### config.mk
export PLATFORM = asap7
export DESIGN_NAME = sd_spi_master
export DESIGN_NICKNAME = d
export VERILOG_FILES = /design/src/rtl/sd_spi_pkg.sv /design/src/rtl/sd_spi_clkgen.sv /design/src/rtl/sd_spi_master.sv
export SDC_FILE = /design/constraint.sdc
export NUM_CORES = 1
export LEC_CHECK = 0
export ABC_AREA = 0
export BUFFER_PORTS_ARGS = -buffer_cell BUFx3_ASAP7_75t_R
export CAP_MARGIN = 20
export CORE_MARGIN = 1
export CORE_UTILIZATION = 47
export CORNER = TC
export CTS_CLUSTER_SIZE = 30
export DETAILED_ROUTE_END_ITERATION = 10
export GPL_TIMING_DRIVEN = 0
export PLACE_DENSITY = 0.76
export SLEW_MARGIN = 20
export SYNTH_ARGS = -nofsm -noshare
export SYNTH_HDL_FRONTEND = slang
export SYNTH_SLANG_ARGS = --single-unit
### constraint.sdc
# times in ps, capacitances in fF
create_clock -name clk -period 750 [get_ports clk]
set_clock_uncertainty 5 [all_clocks]
set_input_delay 37.5 -clock clk [delete_from_list [all_inputs] [get_ports clk]]
set_output_delay 37.5 -clock clk [all_outputs]
set_load 1 [all_outputs]
### src/rtl/sd_spi_pkg.sv
// Shared types, defaults and CRC helper for the SD-card SPI master.
// The CRC helper is only used when SD_SPI_CRC16_EN is defined.
package sd_spi_pkg;

  typedef enum logic [2:0] {
    S_IDLE,
    S_LOAD,
    S_SHIFT,
    S_NEXT,
    S_FINISH
  } state_e;

  localparam int DEF_DATA_W = 8;
  localparam int DEF_DIV_W  = 8;
  localparam int DEF_LEN_W  = 10;

  // Sent when no transmit data is offered; all-ones keeps the card's DI line idle.
  localparam logic [63:0] FILL_WORD  = '1;
  localparam logic [15:0] CRC16_POLY = 16'h1021;

  function automatic logic [15:0] crc16_step(input logic [15:0] crc, input logic din);
    return {crc[14:0], 1'b0} ^ ((crc[15] ^ din) ? CRC16_POLY : 16'h0000);
  endfunction

endpackage

### src/rtl/sd_spi_clkgen.sv
// SDCLK divider: low for div+1 cycles, high for div+1 cycles while enabled.
// Strobes fire in the last cycle of each phase, i.e. on the cycle before SDCLK toggles.
module sd_spi_clkgen #(
  parameter int DIV_W = 8
) (
  input  logic             clk,
  input  logic             n_rst,
  input  logic             en_i,
  input  logic [DIV_W-1:0] div_i,
  output logic             sclk_o,
  output logic             rise_o,
  output logic             fall_o
);

  logic [DIV_W-1:0] cnt_q;
  logic             sclk_q;
  logic             wrap;

  assign wrap = en_i && (cnt_q == div_i);

  always_ff @(posedge clk or negedge n_rst) begin
    if (!n_rst) begin
      cnt_q  <= '0;
      sclk_q <= 1'b0;
    end else if (!en_i) begin
      cnt_q  <= '0;
      sclk_q <= 1'b0;
    end else if (wrap) begin
      cnt_q  <= '0;
      sclk_q <= ~sclk_q;
    end else begin
      cnt_q  <= cnt_q + 1'b1;
    end
  end

  assign sclk_o = sclk_q;
  assign rise_o = wrap && !sclk_q;
  assign fall_o = wrap && sclk_q;

endmodule

### src/rtl/sd_spi_master.sv
// SPI-mode (mode 0) burst master for SD cards with optional transmit CRC16.
// Define SD_SPI_CRC16_EN to build the CRC16-CCITT generator; otherwise crc_out is 0.
module sd_spi_master
  import sd_spi_pkg::*;
#(
  parameter int DATA_W = DEF_DATA_W,
  parameter int DIV_W  = DEF_DIV_W,
  parameter int LEN_W  = DEF_LEN_W
) (
  input  logic              clk,
  input  logic              n_rst,
  input  logic              start,
  input  logic [LEN_W-1:0]  nwords,
  input  logic [DIV_W-1:0]  clk_div,
  input  logic              keep_cs,
  input  logic [DATA_W-1:0] tx_data,
  input  logic              tx_valid,
  output logic              tx_ready,
  output logic [DATA_W-1:0] rx_data,
  output logic              rx_valid,
  output logic              busy,
  output logic              done,
  output logic [15:0]       crc_out,
  output logic              SDCS,
  output logic              SDCLK,
  output logic              SDDO,
  input  logic              SDDI
);

  localparam int BIT_W = (DATA_W > 1) ? $clog2(DATA_W) : 1;
  localparam logic [BIT_W-1:0] LAST_BIT = BIT_W'(DATA_W - 1);

  state_e            state_q;
  logic [LEN_W-1:0]  nwords_q;
  logic [LEN_W-1:0]  word_cnt_q;
  logic [DIV_W-1:0]  div_q;
  logic              keep_cs_q;
  logic [BIT_W-1:0]  bit_cnt_q;
  logic [DATA_W-1:0] tx_sr_q;
  logic [DATA_W-1:0] rx_sr_q;
  logic [DATA_W-1:0] rx_data_q;
  logic              rx_valid_q;
  logic              busy_q;
  logic              done_q;
  logic              cs_q;

  logic sclk, rise, fall;

  sd_spi_clkgen #(.DIV_W(DIV_W)) u_clkgen (
    .clk    (clk),
    .n_rst  (n_rst),
    .en_i   (state_q == S_SHIFT),
    .div_i  (div_q),
    .sclk_o (sclk),
    .rise_o (rise),
    .fall_o (fall)
  );

  always_ff @(posedge clk or negedge n_rst) begin
    if (!n_rst) begin
      state_q    <= S_IDLE;
      nwords_q   <= '0;
      word_cnt_q <= '0;
      div_q      <= '0;
      keep_cs_q  <= 1'b0;
      bit_cnt_q  <= '0;
      tx_sr_q    <= '1;
      rx_sr_q    <= '0;
      rx_data_q  <= '0;
      rx_valid_q <= 1'b0;
      busy_q     <= 1'b0;
      done_q     <= 1'b0;
      cs_q       <= 1'b1;
    end else begin
      rx_valid_q <= 1'b0;
      done_q     <= 1'b0;
      if (rise) rx_sr_q <= {rx_sr_q[DATA_W-2:0], SDDI};
      case (state_q)
        S_IDLE: begin
          if (start) begin
            state_q    <= S_LOAD;
            busy_q     <= 1'b1;
            cs_q       <= 1'b0;
            nwords_q   <= nwords;
            div_q      <= clk_div;
            keep_cs_q  <= keep_cs;
            word_cnt_q <= '0;
          end
        end
        S_LOAD: begin
          tx_sr_q   <= tx_valid ? tx_data : FILL_WORD[DATA_W-1:0];
          bit_cnt_q <= '0;
          state_q   <= S_SHIFT;
        end
        S_SHIFT: begin
          // Ones shift in behind the data so SDDO idles high between words.
          if (fall) begin
            tx_sr_q <= {tx_sr_q[DATA_W-2:0], 1'b1};
            if (bit_cnt_q == LAST_BIT) begin
              state_q    <= S_NEXT;
              rx_data_q  <= rx_sr_q;
              rx_valid_q <= 1'b1;
            end else begin
              bit_cnt_q <= bit_cnt_q + 1'b1;
            end
          end
        end
        S_NEXT: begin
          if (word_cnt_q == nwords_q) begin
            state_q <= S_FINISH;
            busy_q  <= 1'b0;
            done_q  <= 1'b1;
            cs_q    <= ~keep_cs_q;
          end else begin
            word_cnt_q <= word_cnt_q + 1'b1;
            state_q    <= S_LOAD;
          end
        end
        S_FINISH: state_q <= S_IDLE;
        default:  state_q <= S_IDLE;
      endcase
    end
  end

`ifdef SD_SPI_CRC16_EN
  logic [15:0] crc_q, crc_d;

  always_comb begin
    crc_d = crc_q;
    if (state_q == S_IDLE && start) crc_d = '0;
    else if (rise)                  crc_d = crc16_step(crc_q, tx_sr_q[DATA_W-1]);
  end

  always_ff @(posedge clk or negedge n_rst) begin
    if (!n_rst) crc_q <= '0;
    else        crc_q <= crc_d;
  end

  assign crc_out = crc_q;
`else
  assign crc_out = '0;
`endif

  assign tx_ready = (state_q == S_LOAD) && tx_valid;
  assign rx_data  = rx_data_q;
  assign rx_valid = rx_valid_q;
  assign busy     = busy_q;
  assign done     = done_q;
  assign SDCS     = cs_q;
  assign SDCLK    = sclk;
  assign SDDO     = tx_sr_q[DATA_W-1];

endmodule

==> reports/metrics.csv, run 1 <==
metric,value,unit
start_util,48.5,%
dpl_cell_area,64.9,um2
synth_xor_area_share,5.26,%
yosys.area_share.adder,0,%
cp.arrival,367,ps
synth_common_cells,"72 x DFFASRHQNx1, 42 x INVx1, 29 x BUFx2",
critPathLaunchType,flip-flop,
first_global_vias,3641,
period_minus_slack,328,ps
io_buffers,45,
powerDensity,5980,nW/um2
clk_pin_slew,22,ps
status,finished clean,
drc_errors,0,
p_leak,46.9,nW
drt-pass1-iter-count,4,
slew_violations,0,
core-area,113,um2
synth-simple-area-share,20.4,%
ys_seq_area_share,49.7,%
die_h,12.8,um
yosys.area.top_type,DFFASRHQNx1,
async_flop_share,100,%
cp_max_fo,10,
rsz0062_at_grt,no,
fin_crit_sh,43.7,%
num_antenna_cells,0,
synth_compound_area_share,16.8,%
synth_cells,366,
grt_overflow,0,
fin_setup_tns,0,ps
synth_seq_cells,72,
cap_viol_max_count,0,
worst_slew_pin_slew,227,ps
synth_area,54.9,um2
setup_viol,0,
drt_iter0_markers,207,
cts.sinks,72,
max_freq,3050,MHz
drive_gt1_share,31.8,%
cts_resized,0,
dieArea,164,um2
synth_cell_type_count,30,
place_congestion,0.573,
cts_buffer_depth,2,
crit_type,reg2reg,
synth_most_common_cell,DFFASRHQNx1,
cts_tree,done,
synthTopCellsByArea,"DFFASRHQNx1 50%, AO221x1 5.0%, XOR2x2 4.7%",
maxSlewHeadroom,29.0,%
drt-total-wl,990,um
nets,559,
wl_per_cell,1.62,um
avgSynthCellArea,0.150,um2
grt_pass1_wl,1640,um
hold_violations,0,
row_count,39,
slowest_stage,DFFASRHQNx1,
cp_cell_sequence,XOR2x2 > OR4x1 > OR4x1 > BUFx3 > AOI21x1 > AO221x1,
cp_slowest_stage_delay,81,ps
avgViaCountPerCell,6.27,
dp_hpwl,719,um
hold_path.class,in2reg,
irDropWorstVdd,0.00237,V
ys.flop_type,DFFASRHQNx1,
io_pins,63,
final_cell_area,68.1,um2
synth_comb_area_leader,simple AND/OR/NAND/NOR gates,
cts_max_level,3,
drt.antenna.violating_nets,0,
syn2layout_area_growth,24.0,%
critPathRequiredTime,789,ps
cp_common_cell,OR4x1,
synth_top_cell_area_share,49.7,%
ys_warn_count,1,
num_vias,3825,
chipWidth,12.8,um
clock_latency,62,ps
cts_buffers,9,
worstSetupEndpointType,flip-flop,
root_buffer,BUFx4,
grt_usage,7.61,%
grt_max_degree,73,
-- worst paths after layout --
| kind | start | depth (start not counted) | endpoint | slack (ps) |
|---|---|---|---|---|
| min in group asynchronous | n_rst | 1 | bit_cnt_q[1] | 9 |
| setup / recovery | word_cnt_q[4] | 6 | word_cnt_q[8] | 422 |
| hold reg to reg | tx_sr_q[2] | 1 | tx_sr_q[2] | 50 |
| setup reg to reg | word_cnt_q[4] | 6 | word_cnt_q[8] | 422 |
| max in group asynchronous | n_rst | 1 | SDCS | 629 |
| hold / removal | nwords[2] | 3 | nwords_q[2] | 4 |
-- cell usage in the layout (no fill, tap or decap), drive strengths merged, types with 8 or more instances in the layout --
| cell | n |
|---|---|
| AND2 | 24 |
| TIELO | 16 |
| OAI21 | 9 |
| AO221 | 19 |
| TIEHI | 72 |
| AND3 | 27 |
| NOR2 | 23 |
| OR4 | 8 |
| DFFASRHQN | 72 |
| NAND2 | 14 |
| AOI21 | 17 |
| AO21 | 22 |
| INV | 43 |
| BUF | 110 |
| XOR2 | 16 |
-- cells by family after synthesis --
logic type,count (synthesis)
buf+inv,73
flops,72
simple gates,121
xor+xnor,18
other cells,2
compound gates,80
-- critical path, delay by kind of cell, from the launching register on --
family,cells,cell delay [ps]
buffers and inverters,1,29
AND/OR/NAND/NOR,2,76
AO/OA/AOI/OAI,2,77
flip-flops,1,81
XOR/XNOR,1,39
-- final cells by class --
class / count / area (um2)
Buffer: 31 / 2.35
Clock buffer: 15 / 1.72
Clock inverter: 1 / 0.0875
Fill cell: 584 / 45.1
Inverter: 42 / 1.84
Multi-Input combinational cell: 219 / 23.3
Sequential cell: 72 / 27.3
Tap cell: 78 / 2.27
Tie cell: 88 / 3.85
Timing Repair Buffer: 64 / 5.32
-- per-layer routing --
layer | vias to the layer above | wire length (um) | track usage, %
M4 | 65 | 98 | 2.48
M1 | 1460 | - | -
M7 | - | 0 | 0
M3 | 233 | 492 | 15.2
M5 | 0 | 56 | 3.46
M2 | 2067 | 343 | 16.3
M6 | 0 | 0 | 0
-- state kept, by name (all words and copies together) (netlist names), 3 cells and up --
name and count:
nwords_q 10, word_cnt_q 10, div_q 8, rx_data 8, rx_sr_q 8, tx_sr_q 8, u_clkgen.cnt_q 8, bit_cnt_q 3
state_q 3
-- through the flow --
stage | setup slack (ps) | utilization [%] | hold WS [ps] | power (mW) | instances
global route | 412 | 60.1 | 0.415 | 0.422 | 610
CTS | 421 | 60.1 | 2.10 | 0.408 | 610
floorplan | 452 | - | 5.83 | 0.302 | 452
detailed placement | 422 | 57.3 | 50.9 | 0.328 | 575
global placement | 428 | 57.3 | 50.7 | 0.325 | 575
finish | 422 | 60.1 | 3.66 | 0.407 | 610
-- power by group --
| part | internal [mW] | total (mW) | switching (mW) | leakage [nW] |
|---|---|---|---|---|
| registers | 0.137 | 0.169 | 0.0316 | 11.3 |
| clock network | 0.0416 | 0.0800 | 0.0384 | 2.23 |
| logic | 0.0813 | 0.158 | 0.0768 | 33.4 |
| total | 0.260 | 0.407 | 0.147 | 46.9 |
-- what timing repair did --
action | in CTS | in global routing
endpoints found under the hold margin | 19 | 0
setup buffers | 0 | 0
hold buffers | 19 | 0
Power figures use the tool's default switching activity.
==> run 2, diff against run 1 <==
==> constraint.sdc (replaced) <==
# times in ps, capacitances in fF
create_clock -name clk -period 310 [get_ports clk]
set_clock_uncertainty 5 [all_clocks]
set_input_delay 15.5 -clock clk [delete_from_list [all_inputs] [get_ports clk]]
set_output_delay 15.5 -clock clk [all_outputs]
set_load 1 [all_outputs]
==> reports/metrics.csv, run 2 (synthesis results as in run 1) <==
metric,value,unit
io_buffers,45,
m4WireLength,94,um
cp.arrival,342,ps
final_cell_mix,"105 x BUFx2, 72 x DFFASRHQNx1, 72 x TIEHIx1",
pwr-share-clk,18.5,%
io_pins,63,
top_regs,"nwords_q x10, word_cnt_q x10",
setup_slack,7.61,ps
core-area,113,um2
hold_path.class,in2reg,
hold_slack,1.74,ps
setup_viol,0,
powerDensity,14300,nW/um2
cts_max_level,3,
num_vias,4136,
cts_buffer_depth,2,
maxSlewHeadroom,74.2,%
grt_use_m4,2.45,%
ff_latch_area,27.3,um2
grt.m3_usage,17.3,%
finalPower,1.05,mW
critPathLaunchType,flip-flop,
worstSetupEndpointType,flip-flop,
drt-pass1-iter-count,4,
clock_latency,62,ps
clk_pin_slew,23,ps
max_freq,3310,MHz
crit_type,reg2reg,
cts.sinks,72,
layout_commonest_cell,BUFx2,
p_leak,54.1,nW
cap_viol_max_count,0,
intPower,0.678,mW
switching_share,35.7,%
syn2layout_area_growth,34.5,%
wl_per_cell,1.60,um
switchingPower,0.376,mW
critPathRequiredTime,349,ps
grt_max_degree,73,
irDropWorstVdd,0.00606,V
grt_pass1_wl,1780,um
wl_m2,370,um
period_minus_slack,302,ps
grtUsagem2,17.5,%
first_global_vias,3916,
grt_usage,8.29,%
drt-total-wl,1090,um
post-place-ws,-17.9,ps
multi_input_area,23.5,um2
start_util,48.5,%
dp_hpwl,719,um
dpl.cell_count,575,
cts_buffers,9,
die_h,12.8,um
final_cells,679,
combPwrFrac,43.0,%
cts_tree,done,
drive_gt1_share,39.6,%
dieArea,164,um2
nets,628,
wl_m3,568,um
drt_iter0_markers,128,
chipWidth,12.8,um
root_buffer,BUFx4,
slew_violations,0,
worst_slew_pin_slew,82.7,ps
grt_most_used_layer,M2,
drc_errors,0,
status,finished clean,
hold_violations,0,
drt.antenna.violating_nets,0,
fill_cells,564,
fin_crit_sh,97.5,%
num_antenna_cells,0,
avgViaCountPerCell,6.09,
place_congestion,0.573,
grt_overflow,0,
seqPwrFrac,38.5,%
row_count,39,
cp_max_fo,10,
-- run 2: cell count changes in the layout (fill, tap and decap cells not counted) --
cell / change
BUFx2: +54
BUFx3: +12
BUFx16f: +2
AOI21x1: +1
OR5x1: -1
OR5x2: +1
-- run 2: final timing paths --
check	from	to	slack, ps	cells after the start
hold / removal	tx_valid	tx_sr_q[0]	2	4
setup reg to reg	u_clkgen.cnt_q[2]	tx_sr_q[7]	8	6
min in group asynchronous	n_rst	rx_sr_q[0]	2	5
hold reg to reg	tx_sr_q[5]	tx_sr_q[5]	50	1
setup / recovery	u_clkgen.cnt_q[2]	tx_sr_q[7]	8	6
max in group asynchronous	n_rst	tx_sr_q[1]	220	6
-- run 2: power by group through the flow --
stage / combinational (mW) / clock (mW) / sequential (mW)
after floorplan: 0.325 / 0 / 0.406
after global placement: 0.371 / 0 / 0.414
after detailed placement: 0.377 / 0 / 0.416
after CTS: 0.437 / 0.195 / 0.406
after global routing: 0.475 / 0.204 / 0.411
final: 0.453 / 0.195 / 0.406
-- run 2: metrics by stage --
step	TNS, ps	utilization [%]	cell area [um2]
floorplan	0	-	58.7
detailed placement	-226	57.3	64.9
global placement	-146	57.3	64.9
CTS	0	64.0	72.4
global route	-0.0885	65.2	73.8
finish	0	65.2	73.8
-- run 2: repair_timing --
item | 4_1_cts | 5_1_grt
setup endpoints to repair | 26 | 19
hold buffers | 70 | 3
gates resized for setup | 0 | 1
cloned | 1 | 0
setup buffers | 6 | 6
pin swaps | 1 | 2
endpoints found under the hold margin | 92 | 38
-- run 2: critical path, stage by stage, from the launching register on --
cell and delay [ps]:
DFFASRHQNx1 76, XOR2x2 36, OR4x1 47, OR4x1 48
BUFx6f 26, AO221x1 33, OAI21x1 10
-- run 2: area by class of cell --
class / instances / area share, %
Sequential cell: 72 / 37.0
Buffer: 31 / 3.18
Timing Repair Buffer: 132 / 14.8
Inverter: 42 / 2.49
Multi-Input combinational cell: 220 / 31.8
Clock inverter: 1 / 0.119
Tap cell: 78 / 3.08
Tie cell: 88 / 5.21
Clock buffer: 15 / 2.33
-- run 2: layer usage --
| layer | up-vias | share of wire (%) |
|---|---|---|
| M6 | 0 | 0 |
| M7 | - | 0 |
| M1 | 1600 | - |
| M3 | 254 | 52 |
| M5 | 0 | 4.8 |
| M2 | 2220 | 34 |
| M4 | 62 | 8.7 |
==> run 3, diff against run 2 <==
--- a/config.mk
+++ b/config.mk
@@ -14,7 +14,7 @@
 export CTS_CLUSTER_SIZE = 30
 export DETAILED_ROUTE_END_ITERATION = 10
 export GPL_TIMING_DRIVEN = 0
-export PLACE_DENSITY = 0.76
+export PLACE_DENSITY = 0.69
 export SLEW_MARGIN = 20
 export SYNTH_ARGS = -nofsm -noshare
 export SYNTH_HDL_FRONTEND = slang
==> reports/metrics.csv, run 3 (synthesis results as in run 1) <==
metric,value,unit
critPathLaunchType,flip-flop,
nets,624,
chipWidth,12.8,um
start_util,48.5,%
cts_max_level,3,
m4WireLength,97,um
syn2layout_area_growth,33.7,%
status,"complete, but fails checks",
drt.antenna.violating_nets,0,
switchingPower,0.373,mW
drive_gt1_share,39.2,%
final_cell_mix,"101 x BUFx2, 72 x DFFASRHQNx1, 72 x TIEHIx1",
clk_pin_slew,23,ps
finalPower,1.07,mW
grt_max_degree,73,
crit_type,reg2reg,
multi_input_area,23.5,um2
cts.sinks,72,
drt-pass1-iter-count,4,
fill_cells,603,
root_buffer,BUFx4,
wl_m2,363,um
io_buffers,45,
setup_viol,0,
first_global_vias,3846,
reg2reg_depth,6,
worst_slew_pin_slew,239,ps
critPathRequiredTime,350,ps
powerDensity,14600,nW/um2
p_leak,53.5,nW
violations,negative hold slack,
seqPwrFrac,37.5,%
ff_latch_area,27.3,um2
pwr-share-clk,20.6,%
cap_viol_max_count,0,
top_regs,"nwords_q x10, word_cnt_q x10",
final_cells,675,
cts_buffers,9,
row_count,39,
hold_slack,-0.459,ps
wl_m3,553,um
max_freq,3300,MHz
cp.arrival,343,ps
grt_pass1_wl,1730,um
maxSlewHeadroom,25.2,%
grt_usage,8.07,%
cts_tree,done,
io_pins,63,
dp_hpwl,704,um
core-area,113,um2
layout_commonest_cell,BUFx2,
hold_violations,1,
cp_max_fo,11,
grt_overflow,0,
fin_crit_sh,97.8,%
slew_violations,0,
irDropWorstVdd,0.00667,V
num_vias,4092,
num_antenna_cells,0,
drt_iter0_markers,111,
intPower,0.700,mW
drt-total-wl,1060,um
combPwrFrac,41.9,%
rsz0062_at_grt,no,
switching_share,34.7,%
hold_path.class,in2async,
period_minus_slack,303,ps
avgViaCountPerCell,6.06,
cts_buffer_depth,2,
dpl.cell_count,575,
clock_latency,63,ps
place_congestion,0.518,
worstSetupEndpointType,flip-flop,
drc_errors,0,
die_h,12.8,um
wl_per_cell,1.57,um
dieArea,164,um2
[run 3: changes by cell type in the layout (fill, tap and decap cells not counted), sizes merged]
cell and delta:
BUF -3, INV -1
[run 3: timing repair]
| item | CTS | global route |
|---|---|---|
| cloned | 1 | 0 |
| gates resized for setup | 1 | 1 |
| setup buffers | 2 | 10 |
| pin swaps | 1 | 1 |
| endpoints found under the setup margin | 25 | 27 |
| hold buffers | 71 | 0 |
| endpoints found under the hold margin | 92 | 0 |
[run 3: metal layers]
layer | part of all wire, % | global-route usage (%) | vias to the layer above
M1 | - | - | 1592
M2 | 34 | 16.9 | 2212
M3 | 52 | 16.9 | 242
M4 | 9.1 | 2.62 | 46
M5 | 4.3 | 3.03 | 0
M6 | 0 | 0 | 0
M7 | 0 | 0 | -
[run 3: layout make-up]
type / count / area share, %
timing repair buffer: 128 / 13.8
sequential: 72 / 37.2
buffer: 31 / 3.24
tap: 78 / 3.10
clock buffer: 16 / 2.90
tie: 88 / 5.25
inverter: 42 / 2.50
multi-input combinational: 220 / 32.0
[run 3: final timing paths]
kind / from / to / slack, ps
worst max-delay path: word_cnt_q[8] / word_cnt_q[9] / 7
min in group clk: start / state_q[0] / 12
worst min register to register: tx_sr_q[5] / tx_sr_q[5] / 50
max in group asynchronous: n_rst / SDCS / 190
worst max register to register: word_cnt_q[8] / word_cnt_q[9] / 7
worst min-delay path: n_rst / div_q[2] / -0.5
[run 3: critical path, cell delays in order, from the launching register on]
cell and delay, ps:
DFFASRHQNx1 79, XOR2x2 38, OR4x1 33, OR4x1 41, BUFx4f 28, AOI21x1 25, AO221x1 35
[run 3: metrics by stage]
step,hold WS (ps),area (um2),setup TNS [ps],utilization [%],worst slack [ps]
2_1_floorplan,-16.2,58.7,0,-,11.9
3_3_place_gp,33.6,64.9,-118,57.3,-9.47
3_5_place_dp,33.8,64.9,-172,57.3,-11.2
4_1_cts,6.40,72.5,0,64.1,0.105
5_1_grt,6.87,73.4,0,64.8,0.705
6_report,-0.459,73.4,0,64.8,6.89
[run 3: power by group through the flow]
stage	sequential, mW	combinational [mW]	clock, mW
2_1_floorplan	0.406	0.325	0
3_3_place_gp	0.414	0.372	0
5_1_grt	0.409	0.471	0.230
3_5_place_dp	0.415	0.378	0
6_report	0.403	0.449	0.221
4_1_cts	0.405	0.439	0.222
